$ cat src/rtl/tdm_demux_pkg.sv
// Shared constants and state encoding for the four-channel TDM receive path.
package tdm_demux_pkg;

  localparam int SLOT_BITS = 2;
  localparam int NUM_CH    = 4;

  typedef enum logic {
    ST_HUNT   = 1'b0,
    ST_LOCKED = 1'b1
  } state_t;

endpackage

$ cat src/rtl/and_gate.sv
// Two-input AND cell.
module and_gate (
  input  logic a,
  input  logic b,
  output logic y
);
  assign y = a & b;
endmodule

$ cat src/rtl/demux_1to4.sv
// One-hot slot decoder built from gate cells; mirror of the transmit-side
// select multiplexer.
module demux_1to4
  import tdm_demux_pkg::*;
(
  input  logic                 en,
  input  logic [SLOT_BITS-1:0] sel,
  output logic [NUM_CH-1:0]    strobe
);

  logic [SLOT_BITS-1:0] sel_n;
  logic [NUM_CH-1:0]    en_hi;

  generate
    for (genvar gi = 0; gi < SLOT_BITS; gi++) begin : g_inv
      not_gate u_not (.a(sel[gi]), .y(sel_n[gi]));
    end

    for (genvar gi = 0; gi < NUM_CH; gi++) begin : g_out
      localparam logic [SLOT_BITS-1:0] IDX = SLOT_BITS'(gi);
      logic term_hi;
      logic term_lo;
      // Each output picks the true or inverted select bit matching its index.
      assign term_hi = IDX[1] ? sel[1] : sel_n[1];
      assign term_lo = IDX[0] ? sel[0] : sel_n[0];
      and_gate u_and_hi (.a(en),        .b(term_hi), .y(en_hi[gi]));
      and_gate u_and_lo (.a(en_hi[gi]), .b(term_lo), .y(strobe[gi]));
    end
  endgenerate

endmodule

$ cat src/rtl/not_gate.sv
// Inverter cell.
module not_gate (
  input  logic a,
  output logic y
);
  assign y = ~a;
endmodule

$ cat src/rtl/tdm_demux.sv
// Four-channel TDM demultiplexer: locks to frame sync, collects slots in
// shadow registers and commits all four channels on the same edge.
module tdm_demux
  import tdm_demux_pkg::*;
#(
  parameter int WIDTH = 1
) (
  input  logic             clk,
  input  logic             rst_n,
  input  logic [WIDTH-1:0] din,
  input  logic             sync,
  output logic [WIDTH-1:0] ch0,
  output logic [WIDTH-1:0] ch1,
  output logic [WIDTH-1:0] ch2,
  output logic [WIDTH-1:0] ch3,
  output logic             frame_valid,
  output logic             locked,
  output logic             sync_err
);

  state_t                            state_reg;
  logic [SLOT_BITS-1:0]              slot_reg;
  logic [NUM_CH-2:0][WIDTH-1:0]      sh_reg;

  logic                 slot_zero;
  logic                 early_sync;
  logic                 missing_sync;
  logic                 load_en;
  logic [SLOT_BITS-1:0] load_sel;
  logic [NUM_CH-1:0]    load_strobe;

  assign slot_zero    = (slot_reg == '0);
  assign early_sync   = (state_reg == ST_LOCKED) && sync && !slot_zero;
  assign missing_sync = (state_reg == ST_LOCKED) && !sync && slot_zero;
  assign load_en      = (state_reg == ST_HUNT) ? sync : !missing_sync;
  // Any sync forces the sample into slot 0, which both realigns an early
  // sync and steers it away from the commit strobe.
  assign load_sel     = sync ? '0 : slot_reg;

  demux_1to4 u_decode (
    .en     (load_en),
    .sel    (load_sel),
    .strobe (load_strobe)
  );

  always_ff @(posedge clk or negedge rst_n) begin
    if (!rst_n) begin
      state_reg <= ST_HUNT;
      slot_reg  <= '0;
      locked    <= 1'b0;
      sync_err  <= 1'b0;
    end else begin
      sync_err <= early_sync | missing_sync;
      if (missing_sync) begin
        state_reg <= ST_HUNT;
        slot_reg  <= '0;
        locked    <= 1'b0;
      end else if (load_en) begin
        state_reg <= ST_LOCKED;
        slot_reg  <= load_sel + 1'b1;
        locked    <= 1'b1;
      end
    end
  end

  generate
    for (genvar gi = 0; gi < NUM_CH - 1; gi++) begin : g_shadow
      always_ff @(posedge clk or negedge rst_n) begin
        if (!rst_n) begin
          sh_reg[gi] <= '0;
        end else if (load_strobe[gi]) begin
          sh_reg[gi] <= din;
        end
      end
    end
  endgenerate

  always_ff @(posedge clk or negedge rst_n) begin
    if (!rst_n) begin
      ch0         <= '0;
      ch1         <= '0;
      ch2         <= '0;
      ch3         <= '0;
      frame_valid <= 1'b0;
    end else begin
      frame_valid <= load_strobe[NUM_CH-1];
      if (load_strobe[NUM_CH-1]) begin
        ch0 <= sh_reg[0];
        ch1 <= sh_reg[1];
        ch2 <= sh_reg[2];
        ch3 <= din;
      end
    end
  end

endmodule
$ cat config.mk
export PLATFORM = asap7
export DESIGN_NAME = tdm_demux
export DESIGN_NICKNAME = d
export VERILOG_FILES = /design/src/rtl/tdm_demux_pkg.sv /design/src/rtl/and_gate.sv /design/src/rtl/demux_1to4.sv /design/src/rtl/not_gate.sv /design/src/rtl/tdm_demux.sv
export SDC_FILE = /design/constraint.sdc
export NUM_CORES = 1
export LEC_CHECK = 0
export BUFFER_PORTS_ARGS = -buffer_cell BUFx2_ASAP7_75t_R
export CAP_MARGIN = 15
export CORE_AREA = 1 1 5.1 5.3
export CORNER = TC
export DETAILED_ROUTE_END_ITERATION = 8
export DIE_AREA = 0 0 6.1 6.3
export PLACE_DENSITY = 0.82
export SLEW_MARGIN = 15
export SYNTH_ARGS = -nofsm -noshare
export SYNTH_HDL_FRONTEND = slang
export SYNTH_HIERARCHICAL = 1
export SYNTH_MINIMUM_KEEP_SIZE = 0
export SYNTH_SLANG_ARGS = --single-unit
export TNS_END_PERCENT = 20
$ cat constraint.sdc
# times in ps, capacitances in fF
create_clock -name clk -period 715 [get_ports clk]
set_clock_uncertainty 15 [all_clocks]
set_input_delay 35.75 -clock clk [delete_from_list [all_inputs] [get_ports clk]]
set_output_delay 35.75 -clock clk [all_outputs]
set_load 1 [all_outputs]
==> results of run 1 <==
metrics by stage:
step | hold slack (ps) | instance area [sq um] | util (%)
finish | 3.77 | 11.6 | 71.0
global route | 3.15 | 11.6 | 71.0
CTS | 4.19 | 11.6 | 71.0
detailed placement | 26.2 | 11.3 | 68.8
global placement | 25.6 | 11.3 | 68.8
floorplan | -0.413 | 9.91 | -
worst max-delay path: stages (launching register included):
cell                     delay [ps]
DFFASRHQNx1_ASAP7_75t_R          86
AND2x4_ASAP7_75t_R               37
OAI21x1_ASAP7_75t_R              27
AND2x4_ASAP7_75t_R               27
AND2x4_ASAP7_75t_R               17
INVx1_ASAP7_75t_R                10
NAND2x1_ASAP7_75t_R              13
OA21x2_ASAP7_75t_R               22
layout make-up:
cell class / count / area share, %
clock buffers: 3 / 1.88
inverters: 11 / 5.88
multi-input cells: 35 / 33.7
flip-flops and latches: 12 / 39.0
well taps: 30 / 7.51
tie cells: 12 / 4.51
repair buffers: 12 / 7.51
layer usage:
| layer | vias to the layer above | wire length [um] | share of wire [%] |
|---|---|---|---|
| M1 | 218 | - | - |
| M2 | 281 | 42 | 36 |
| M3 | 20 | 59 | 50 |
| M4 | 8 | 9 | 7.6 |
| M5 | 0 | 7 | 5.9 |
| M6 | 0 | 0 | 0 |
| M7 | - | 0 | 0 |
power breakdown:
| part | internal (W) | total, W | switching [W] |
|---|---|---|---|
| Combinational | 0.0000142 | 0.0000245 | 0.0000103 |
| Sequential | 0.0000265 | 0.0000309 | 0.00000448 |
| Clock | 0.00000433 | 0.0000103 | 0.00000594 |
| Total | 0.0000450 | 0.0000657 | 0.0000207 |
logic make-up (layout without fill, tap and decap cells):
group,Yosys count,after routing
and+or+nand+nor,22,22
xor gates and xnor gates,1,1
AOI/OAI and AO/OA,12,12
buffers and inverters,13,26
DFF,12,12
other,1,12
worst max path at each step:
stage / from / endpoint / slack (ps)
5_1_grt: slot_reg[1]$_DFFE_PN0P_ / sh_reg[0]$_DFFE_PN0P_ / 439
3_5_place_dp: slot_reg[1]$_DFFE_PN0P_ / sh_reg[0]$_DFFE_PN0P_ / 450
2_1_floorplan: slot_reg[0]$_DFFE_PN0P_ / ch0$_DFFE_PN0P_ / 451
3_3_place_gp: slot_reg[1]$_DFFE_PN0P_ / sh_reg[0]$_DFFE_PN0P_ / 453
4_1_cts: slot_reg[1]$_DFFE_PN0P_ / sh_reg[0]$_DFFE_PN0P_ / 445
6_report: slot_reg[1]$_DFFE_PN0P_ / sh_reg[0]$_DFFE_PN0P_ / 442
layout by cell type (no fill, tap or decap), drive strengths merged:
master,instances
DFFASRHQN,12
INV,11
OAI21,4
AND3,1
OR3,1
NAND2,4
NOR2,6
AND2,10
AO21,4
XNOR2,1
OA21,4
TIEHI,12
BUF,15
timing repair:
item,CTS,global route
gates resized for setup,0,0
hold buffers,2,0
endpoints found under the hold margin,12,0
==> implementation parameters, run 1 <==
Parameter                              Value

Run status
  Result of the run    finished clean

Timing
  Minimum period implied by the final worst setup slack    273 ps
  Number of max-slew violations in the final report    0
  Final Setup Violations    0
  Unrepaired setup endpoints after global routing    false
  Total Negative Setup Slacks    0 ps
  Transition time at the pin with the least slew margin    roughly 83 ps
  Highest clock rate    between 3000 and 4000 MHz
  Slew margin rel.    about three quarters
  Hold Fails Final Rpt    0
  Final setup slack of the worst path    around 440 ps
  Tcrit/Tclk final    between 30% and 40%

Routing
  Total Wirelength    between 100 and 150 um
  Final ANT Viol Nets    0
  Detailed Routing Iterations Pass 1    2
  Vias after detailed routing    roughly 530
  Average routed wire per standard cell    slightly above 1 um
  Number of DRC violations after detailed routing    0
  Detailed Route Iter0 Violations    2
  Via-to-Cell Ratio    roughly 4.6

Synthesis
  Synthesized area per cell    around 0.15 sq um
  Yosys warning total    between 40 and 50
  Proportion of synthesized chip area in sequential cells    about half
  Count of different cell masters after synthesis    17
  Combinational family with the most area after synthesis    simple AND/OR/NAND/NOR gates
  Top-area cell type share of the netlist area    48.2%
  Post-synth design cell area    9.43 sq um
  Adder-Cell Fraction of Synth Area    0%
  Top-count cell post-synth    DFFASRHQNx1_ASAP7_75t_R
  Area fraction in compound gates after synthesis    13.0%
  Synthesized instance count    between 60 and 70
  Register bit count reported by yosys    12
  Area share of xor/xnor cells in the synthesized design    1.85%
  Flip-flop cell with the highest count after synthesis    DFFASRHQNx1_ASAP7_75t_R
  Fraction of synthesis flops using an asynchronous set or reset pin    100%
  Simple-gate area share of the yosys netlist    26.7%
  Top cells by area, synth    DFFASRHQNx1_ASAP7_75t_R, AND2x4_ASAP7_75t_R, NOR2x1_ASAP7_75t_R, OAI21x1_ASAP7_75t_R, OA21x2_ASAP7_75t_R
  Top cell type by total area after synthesis    DFFASRHQNx1_ASAP7_75t_R
  Most used standard cells in the synthesized netlist    DFFASRHQNx1_ASAP7_75t_R, AND2x4_ASAP7_75t_R, INVx1_ASAP7_75t_R

Setup path
  Worst R2R Start    slot_reg[1]$_DFFE_PN0P_
  Critical-path maximum fanout    5
  CP Class    flip-flop to flip-flop
  Setup crit start kind    flip-flop
  Type of destination of the critical path    flip-flop
  Critical path arrival    280 ps
  R2R depth    7
  Flop2flop setup slack    between 400 and 500 ps
  CP required    723 ps
  Worst R2R End    sh_reg[0]$_DFFE_PN0P_

Place
  Routability cong.    0.510
  Pre-CTS WS    450 ps
  Post-Place Cells    between 100 and 150
  Placed wire-length estimate    96.1 um
  Count of buffers from port buffering    10

Floorplanning
  Initial Utilization    57.5%
  Area of the placeable core    around 16 sq um
  Horizontal extent of the die    just over 6 um
  Number of primary I/O pins    11
  Cell Rows    15
  Overall die area    38.4 sq um
  Vertical extent of the die    6.30 um

Layout
  Post-synthesis to final-layout area growth    23.5%
  Max FFs per register    3
  Total number of nets in the final design    91
  Total area of sequential cells    between 4 and 5 sq um
  # fillers    85
  Ratio of cells with drive above 1 in the final layout    40.0%
  Area used by multi-input combinational logic    roughly 4 sq um
  Number of antenna repair diodes    0
  Cell Count, Final, Fillers Out    approximately 120

Pwr
  Leakage Power    around 7.9 nW
  Max IR drop VDD    around 1.7 mV
  Power Density    roughly 5600 mW/mm^2
  Total Power    between 0.00006 and 0.00007 W

Flow run
  Max-cap viol count    0

CTS
  TritonCTS sink count    12
  Htree depth    1
  Buffer depth of the longest clock path    2
  CTS tree    done
  Clock latency of the later-clocked register in the worst-skew pair    around 40 ps
  Root buffer selected by CTS    BUFx2_ASAP7_75t_R
  Post-CTS setup buffer count    0
  CTS buffer count    3
  Clock-pin slew on the worst setup and hold paths    approximately 21 ps

Global routing
  Final global-route overflow total    0
  Global-route layer with the greatest usage    M2
  M3 routing resource usage after global routing    7.73%
  First-pass GRT wire length    198 um
  M2 Use GR    just over 8%
  Largest net degree at the start of global routing    13
  M4 usage    approximately 1.0%
  Aggregate global-route resource usage    under 10%
  Number of global-route vias before repair    around 500

Hold path
  Number of cells on the worst hold path    2
  Launch point of the worst hold path    din
  Worst min path class    input port to flip-flop
  Sink of the worst hold path    sh_reg[1]$_DFFE_PN0P_
(Power assumes the default switching activity.)
==> run 2: changes to the inputs <==
CORE_AREA = unset   (was 1 1 5.1 5.3)
CORE_MARGIN = 1   (was unset)
CORE_UTILIZATION = 54   (was unset)
DIE_AREA = unset   (was 0 0 6.1 6.3)
PLACE_DENSITY = 0.78   (was 0.82)
clock period = 260 ps   (was 715 ps; I/O delays follow)
==> run 2 against run 1 <==
  * Clock power grew to 2.7 times the previous value
  * First-iteration DRC count grew to 5.0 times the previous value
  * Total power grew to 2.8 times the previous value
  * Register-to-register slack worse by 440 ps
  * Clock-buffer cell count stayed put
  * Final area is 5.4% higher
  * Critical path type unchanged
  * Largest cell class unchanged
  * Highest routed layer unchanged
==> implementation parameters, run 2 (same netlist as run 1, synthesis figures left out) <==
Parameter                              Value

Run status
  Result of the run    finished clean

Floorplanning
  Initial Utilization    56.8%
  Cell Rows    15
  Horizontal extent of the die    between 6 and 7 um
  Number of primary I/O pins    11
  Area of the placeable core    around 17 sq um
  Overall die area    38.2 sq um
  Vertical extent of the die    roughly 6.2 um

Hold path
  Worst min path class    input port to asynchronous set/reset pin

Place
  Count of buffers from port buffering    10
  Routability cong.    approximately 0.46
  Area of placed instances    approximately 12 sq um
  Pre-CTS WS    roughly 11 ps
  Placed wire-length estimate    about 95 um

CTS
  CTS tree    done
  Clock-pin slew on the worst setup and hold paths    ~20 ps
  Htree depth    1
  Root buffer selected by CTS    BUFx2_ASAP7_75t_R
  Clock latency of the later-clocked register in the worst-skew pair    roughly 39 ps
  TritonCTS sink count    12
  Buffer depth of the longest clock path    2
  Post-CTS setup buffer count    0
  CTS buffer count    3

Routing
  Via-to-Cell Ratio    around 4.6
  Total Wirelength    127 um
  Amount of wire on M4 after detailed routing    approximately 10 um
  Detailed Route Iter0 Violations    10
  Final ANT Viol Nets    0
  DRT M2 WL    43 um
  Number of DRC violations after detailed routing    0
  M3 wire len    approximately 65 um
  Average routed wire per standard cell    between 1 and 1.5 um
  Detailed Routing Iterations Pass 1    2
  Vias after detailed routing    between 500 and 600

Timing
  Total Negative Setup Slacks    0 ps
  Hold Fails Final Rpt    0
  Number of max-slew violations in the final report    0
  Slew margin rel.    between 80 and 90%
  Highest clock rate    approximately 4000 MHz
  Transition time at the pin with the least slew margin    about 51 ps
  Minimum period implied by the final worst setup slack    roughly 250 ps
  Final Setup Violations    0
  Hold slack    roughly 2 ps
  Tcrit/Tclk final    between 90% and 100%
  Unrepaired setup endpoints after global routing    false
  Final setup slack of the worst path    a little under 6 ps

Layout
  Top library cells by usage in the layout, fill and taps aside    BUFx2_ASAP7_75t_R, DFFASRHQNx1_ASAP7_75t_R, TIEHIx1_ASAP7_75t_R
  Number of antenna repair diodes    0
  Commonest non-fill, non-tap cell in the layout    BUFx2_ASAP7_75t_R
  Design Area, Final    12.3 sq um
  Post-synthesis to final-layout area growth    30.1%
  Area used by multi-input combinational logic    between 3 and 4 sq um
  # fillers    88
  Ratio of cells with drive above 1 in the final layout    roughly 45%
  Total number of nets in the final design    roughly 100
  Max FFs per register    3
  Total area of sequential cells    4.55 sq um

Setup path
  Critical-path maximum fanout    4
  Type of destination of the critical path    flip-flop
  Critical path arrival    roughly 260 ps
  CP required    267 ps
  CP Class    flip-flop to flip-flop
  Setup crit start kind    flip-flop

Global routing
  Largest net degree at the start of global routing    13
  First-pass GRT wire length    around 230 um
  Number of global-route vias before repair    around 560
  Aggregate global-route resource usage    under 10%
  Final global-route overflow total    0

Pwr
  Total Power    between 0.00015 and 0.0002 W
  Power Density    ~15000 mW/mm^2
  Leakage Power    about 8.6 nW
  Max IR drop VDD    around 4.3 mV

Flow run
  Max-cap viol count    0
## run 2: changes by cell type in the layout (fill, tap and decap cells not counted), sizes merged
cell / before / now
BUF: 15 / 23
## run 2: timing repair
item	in CTS	in global routing
hold buffers	7	0
hold endpoints to repair	18	0
gates resized for setup	0	0
## run 2: final timing paths
path                                    startpoint               endpoint  slack [ps]  depth (start not counted)
setup reg to reg           slot_reg[1]$_DFFE_PN0P_  sh_reg[0]$_DFFE_PN0P_           6                          7
min in group clk                              sync  state_reg$_DFFE_PN0P_           2                          4
max in group asynchronous                    rst_n  sh_reg[0]$_DFFE_PN0P_         209                          4
hold reg to reg              sh_reg[0]$_DFFE_PN0P_  sh_reg[0]$_DFFE_PN0P_          55                          2
hold / removal                               rst_n        ch0$_DFFE_PN0P_           2                          4
setup / recovery           slot_reg[1]$_DFFE_PN0P_  sh_reg[0]$_DFFE_PN0P_           6                          7
## run 2: critical path, stage by stage (launching register included)
cell and delay [ps]:
DFFASRHQNx1_ASAP7_75t_R 74, AND2x4_ASAP7_75t_R 31, OAI21x1_ASAP7_75t_R 28, AND2x4_ASAP7_75t_R 25, AND2x4_ASAP7_75t_R 17, INVx1_ASAP7_75t_R 10, NAND2x1_ASAP7_75t_R 13, OA21x2_ASAP7_75t_R 22
## run 2: per-layer routing
metal,GRT usage [%],up-vias,part of all wire (%)
M1,-,234,-
M2,9.97,304,34
M3,10.7,24,51
M4,0.937,8,7.9
M5,2.88,0,5.5
M6,0,0,0
M7,0,-,0
## run 2: final cells by class
| type | instances | area share, % |
|---|---|---|
| Tie cell | 12 | 4.28 |
| Timing Repair Buffer | 20 | 12.2 |
| Multi-Input combinational cell | 35 | 31.9 |
| Tap cell | 30 | 7.13 |
| Clock buffer | 3 | 1.78 |
| Sequential cell | 12 | 37.1 |
| Inverter | 11 | 5.58 |
## run 2: through the flow
step                      instances  utilization (%)
after global routing            123             73.9
after detailed placement        113             69.5
after floorplan                  72                -
final                           123             73.9
after global placement          113             69.5
after CTS                       123             73.9
## run 2: power by group
group	total [W]	internal (W)	switching (W)
Sequential	0.0000826	0.0000728	0.00000981
Clock	0.0000276	0.0000119	0.0000157
Combinational	0.0000743	0.0000421	0.0000322
Total	0.000185	0.000127	0.0000577
==> run 3: changes to the inputs <==
SETUP_SLACK_MARGIN = 15.0   (was unset)
==> run 3 against run 2 <==
  * The run now ends with hold timing unresolved
  * First-iteration DRC count down 60%
  * Worst hold slack worse by 2.6 ps
  * Highest routed layer unchanged
  * Sequential share of layout area down 0.99 points
  * Sequential power down 0.7%
  * Critical path type unchanged
==> implementation parameters, run 3 (same netlist as run 1, synthesis figures left out) <==
Parameter                              Value

Global routing
  Aggregate global-route resource usage    5.36%
  Largest net degree at the start of global routing    13
  First-pass GRT wire length    233 um
  Number of global-route vias before repair    around 540
  Final global-route overflow total    0

Pwr
  Fraction of power spent switching nets    between 30% and 40%
  Max IR drop VDD    ~5.1 mV
  Combinational Power Share    a little under two fifths
  Total Power    0.000202 W
  Register share of total power    about 40%
  Leakage Power    roughly 9 nW
  Net switching component of the power    ~0.000061 W
  Part of the power in the clock network    21.1%
  Int Power    roughly 0.00014 W
  Power Density    16000 mW/mm^2

Setup path
  R2R depth    7
  Bufs and invs on worst path    1
  Crit path top cell by count    AND2x4_ASAP7_75t_R
  Worst R2R Start    slot_reg[0]$_DFFE_PN0P_
  Slowest cell on the critical path    DFFASRHQNx1_ASAP7_75t_R
  Cell family with most CP delay    simple AND/OR/NAND/NOR gates
  Stage delay of the slowest cell on the critical path    about 70 ps
  Setup crit start kind    flip-flop
  Cell chain of the critical path    AND2x4 > OAI21x1 > AND2x4 > AND2x4 > INVx1 > NAND2x1 > OA21x2
  Type of destination of the critical path    flip-flop
  Critical path arrival    between 200 and 300 ps
  Worst R2R End    sh_reg[0]$_DFFE_PN0P_
  Critical-path maximum fanout    3
  Flop2flop setup slack    about 19 ps
  CP Class    flip-flop to flip-flop
  CP required    270 ps

Floorplanning
  Area of the placeable core    about 17 sq um
  Overall die area    38.2 sq um
  Initial Utilization    56.8%
  Horizontal extent of the die    slightly above 6 um
  Number of primary I/O pins    11
  Cell Rows    15
  Vertical extent of the die    ~6.2 um

Timing
  Hold slack    -0.650 ps
  Transition time at the pin with the least slew margin    52.0 ps
  Hold Fails Final Rpt    3
  Number of max-slew violations in the final report    0
  Unrepaired setup endpoints after global routing    false
  Tcrit/Tclk final    92.8%
  Total Negative Setup Slacks    0 ps
  Minimum period implied by the final worst setup slack    241 ps
  Slew margin rel.    a little over four fifths
  Highest clock rate    4140 MHz
  Final Setup Violations    0

Layout
  Number of antenna repair diodes    0
  Area used by multi-input combinational logic    3.98 sq um
  Ratio of cells with drive above 1 in the final layout    between 40% and 50%
  Top library cells by usage in the layout, fill and taps aside    BUFx2_ASAP7_75t_R, DFFASRHQNx1_ASAP7_75t_R, TIEHIx1_ASAP7_75t_R
  Post-synthesis to final-layout area growth    33.7%
  Total area of sequential cells    4.55 sq um
  Max FFs per register    3
  Commonest non-fill, non-tap cell in the layout    BUFx2_ASAP7_75t_R
  Total number of nets in the final design    100
  # fillers    97

CTS
  Clock latency of the later-clocked register in the worst-skew pair    about 40 ps
  TritonCTS sink count    12
  Htree depth    1
  Buffer depth of the longest clock path    2
  CTS buffer count    3
  CTS tree    done
  Clock-pin slew on the worst setup and hold paths    between 20 and 25 ps
  Root buffer selected by CTS    BUFx2_ASAP7_75t_R

Routing
  Final ANT Viol Nets    0
  Number of DRC violations after detailed routing    0
  Total Wirelength    about 150 um
  Highest routed layer    M5
  Vias after detailed routing    a little under 600
  DRT M2 WL    ~47 um
  Detailed Route Iter0 Violations    4
  Average routed wire per standard cell    1.18 um
  Via-to-Cell Ratio    4.71
  M3 wire len    just under 80 um
  Amount of wire on M4 after detailed routing    ~10 um
  Detailed Routing Iterations Pass 1    2

Place
  Placed wire-length estimate    approximately 110 um
  Routability cong.    approximately 0.46
  Count of buffers from port buffering    10

Hold path
  Worst min path class    input port to asynchronous set/reset pin

Run status
  Violations in the final reports    hold timing
  Result of the run    finished with violations

Flow run
  Max-cap viol count    0
## run 3: cell count changes in the layout (fill, tap and decap cells not counted)
cell / change
NOR2x1_ASAP7_75t_R: -1
BUFx3_ASAP7_75t_R: +2
BUFx8_ASAP7_75t_R: +1
NOR2x2_ASAP7_75t_R: +1
BUFx2_ASAP7_75t_R: -1
## run 3: worst min-delay path, delay by kind of cell
family | cells | cell delay, ps
buf+inv | 4 | 77
## run 3: layout make-up
type / count / share of cell area [%]
clock buffers: 4 / 3.12
inverters: 11 / 5.43
multi-input cells: 35 / 31.6
flip-flops and latches: 12 / 36.1
well taps: 30 / 6.94
tie cells: 12 / 4.16
repair buffers: 21 / 12.7
## run 3: worst max path at each step
stage / endpoint / depth (start not counted) / slack [ps] / startpoint
after floorplan: ch3$_DFFE_PN0P_ / 7 / 4 / slot_reg[0]$_DFFE_PN0P_
after global placement: sh_reg[0]$_DFFE_PN0P_ / 7 / 14 / slot_reg[1]$_DFFE_PN0P_
after detailed placement: sh_reg[0]$_DFFE_PN0P_ / 7 / 8 / slot_reg[1]$_DFFE_PN0P_
after CTS: sh_reg[0]$_DFFE_PN0P_ / 7 / 19 / slot_reg[0]$_DFFE_PN0P_
after global routing: sh_reg[0]$_DFFE_PN0P_ / 7 / 15 / slot_reg[0]$_DFFE_PN0P_
final: sh_reg[0]$_DFFE_PN0P_ / 7 / 19 / slot_reg[0]$_DFFE_PN0P_
## run 3: stage by stage
step	area, sq um	hold slack [ps]	setup slack (ps)	cells	util, %
3_3_place_gp	11.5	3.05	14.5	113	69.5
3_5_place_dp	11.5	3.31	8.40	113	69.5
2_1_floorplan	9.97	-23.2	4.34	72	-
5_1_grt	12.6	0.761	15.0	125	75.9
6_report	12.6	-0.650	18.7	125	75.9
4_1_cts	12.6	0.00406	18.9	125	75.5
## run 3: routing by layer
| metal | vias up | GRT usage, % |
|---|---|---|
| M1 | 237 | - |
| M2 | 321 | 9.85 |
| M3 | 20 | 11.0 |
| M4 | 11 | 1.99 |
| M5 | 0 | 3.60 |
| M6 | 0 | 0 |
| M7 | - | 0 |
## run 3: power by group through the flow
| stage | registers, W | logic (W) | clock network, W |
|---|---|---|---|
| finish | 0.0000820 | 0.0000771 | 0.0000427 |
| CTS | 0.0000820 | 0.0000773 | 0.0000428 |
| detailed placement | 0.0000838 | 0.0000734 | 0 |
| global placement | 0.0000837 | 0.0000718 | 0 |
| floorplan | 0.0000839 | 0.0000535 | 0 |
| global route | 0.0000827 | 0.0000811 | 0.0000437 |
## run 3: timing repair
action	in CTS	in global routing
hold buffers	6	0
setup endpoints to repair	1	1
endpoints found under the hold margin	18	0
setup buffers	2	0
pin swaps	1	0
resized for setup	0	1
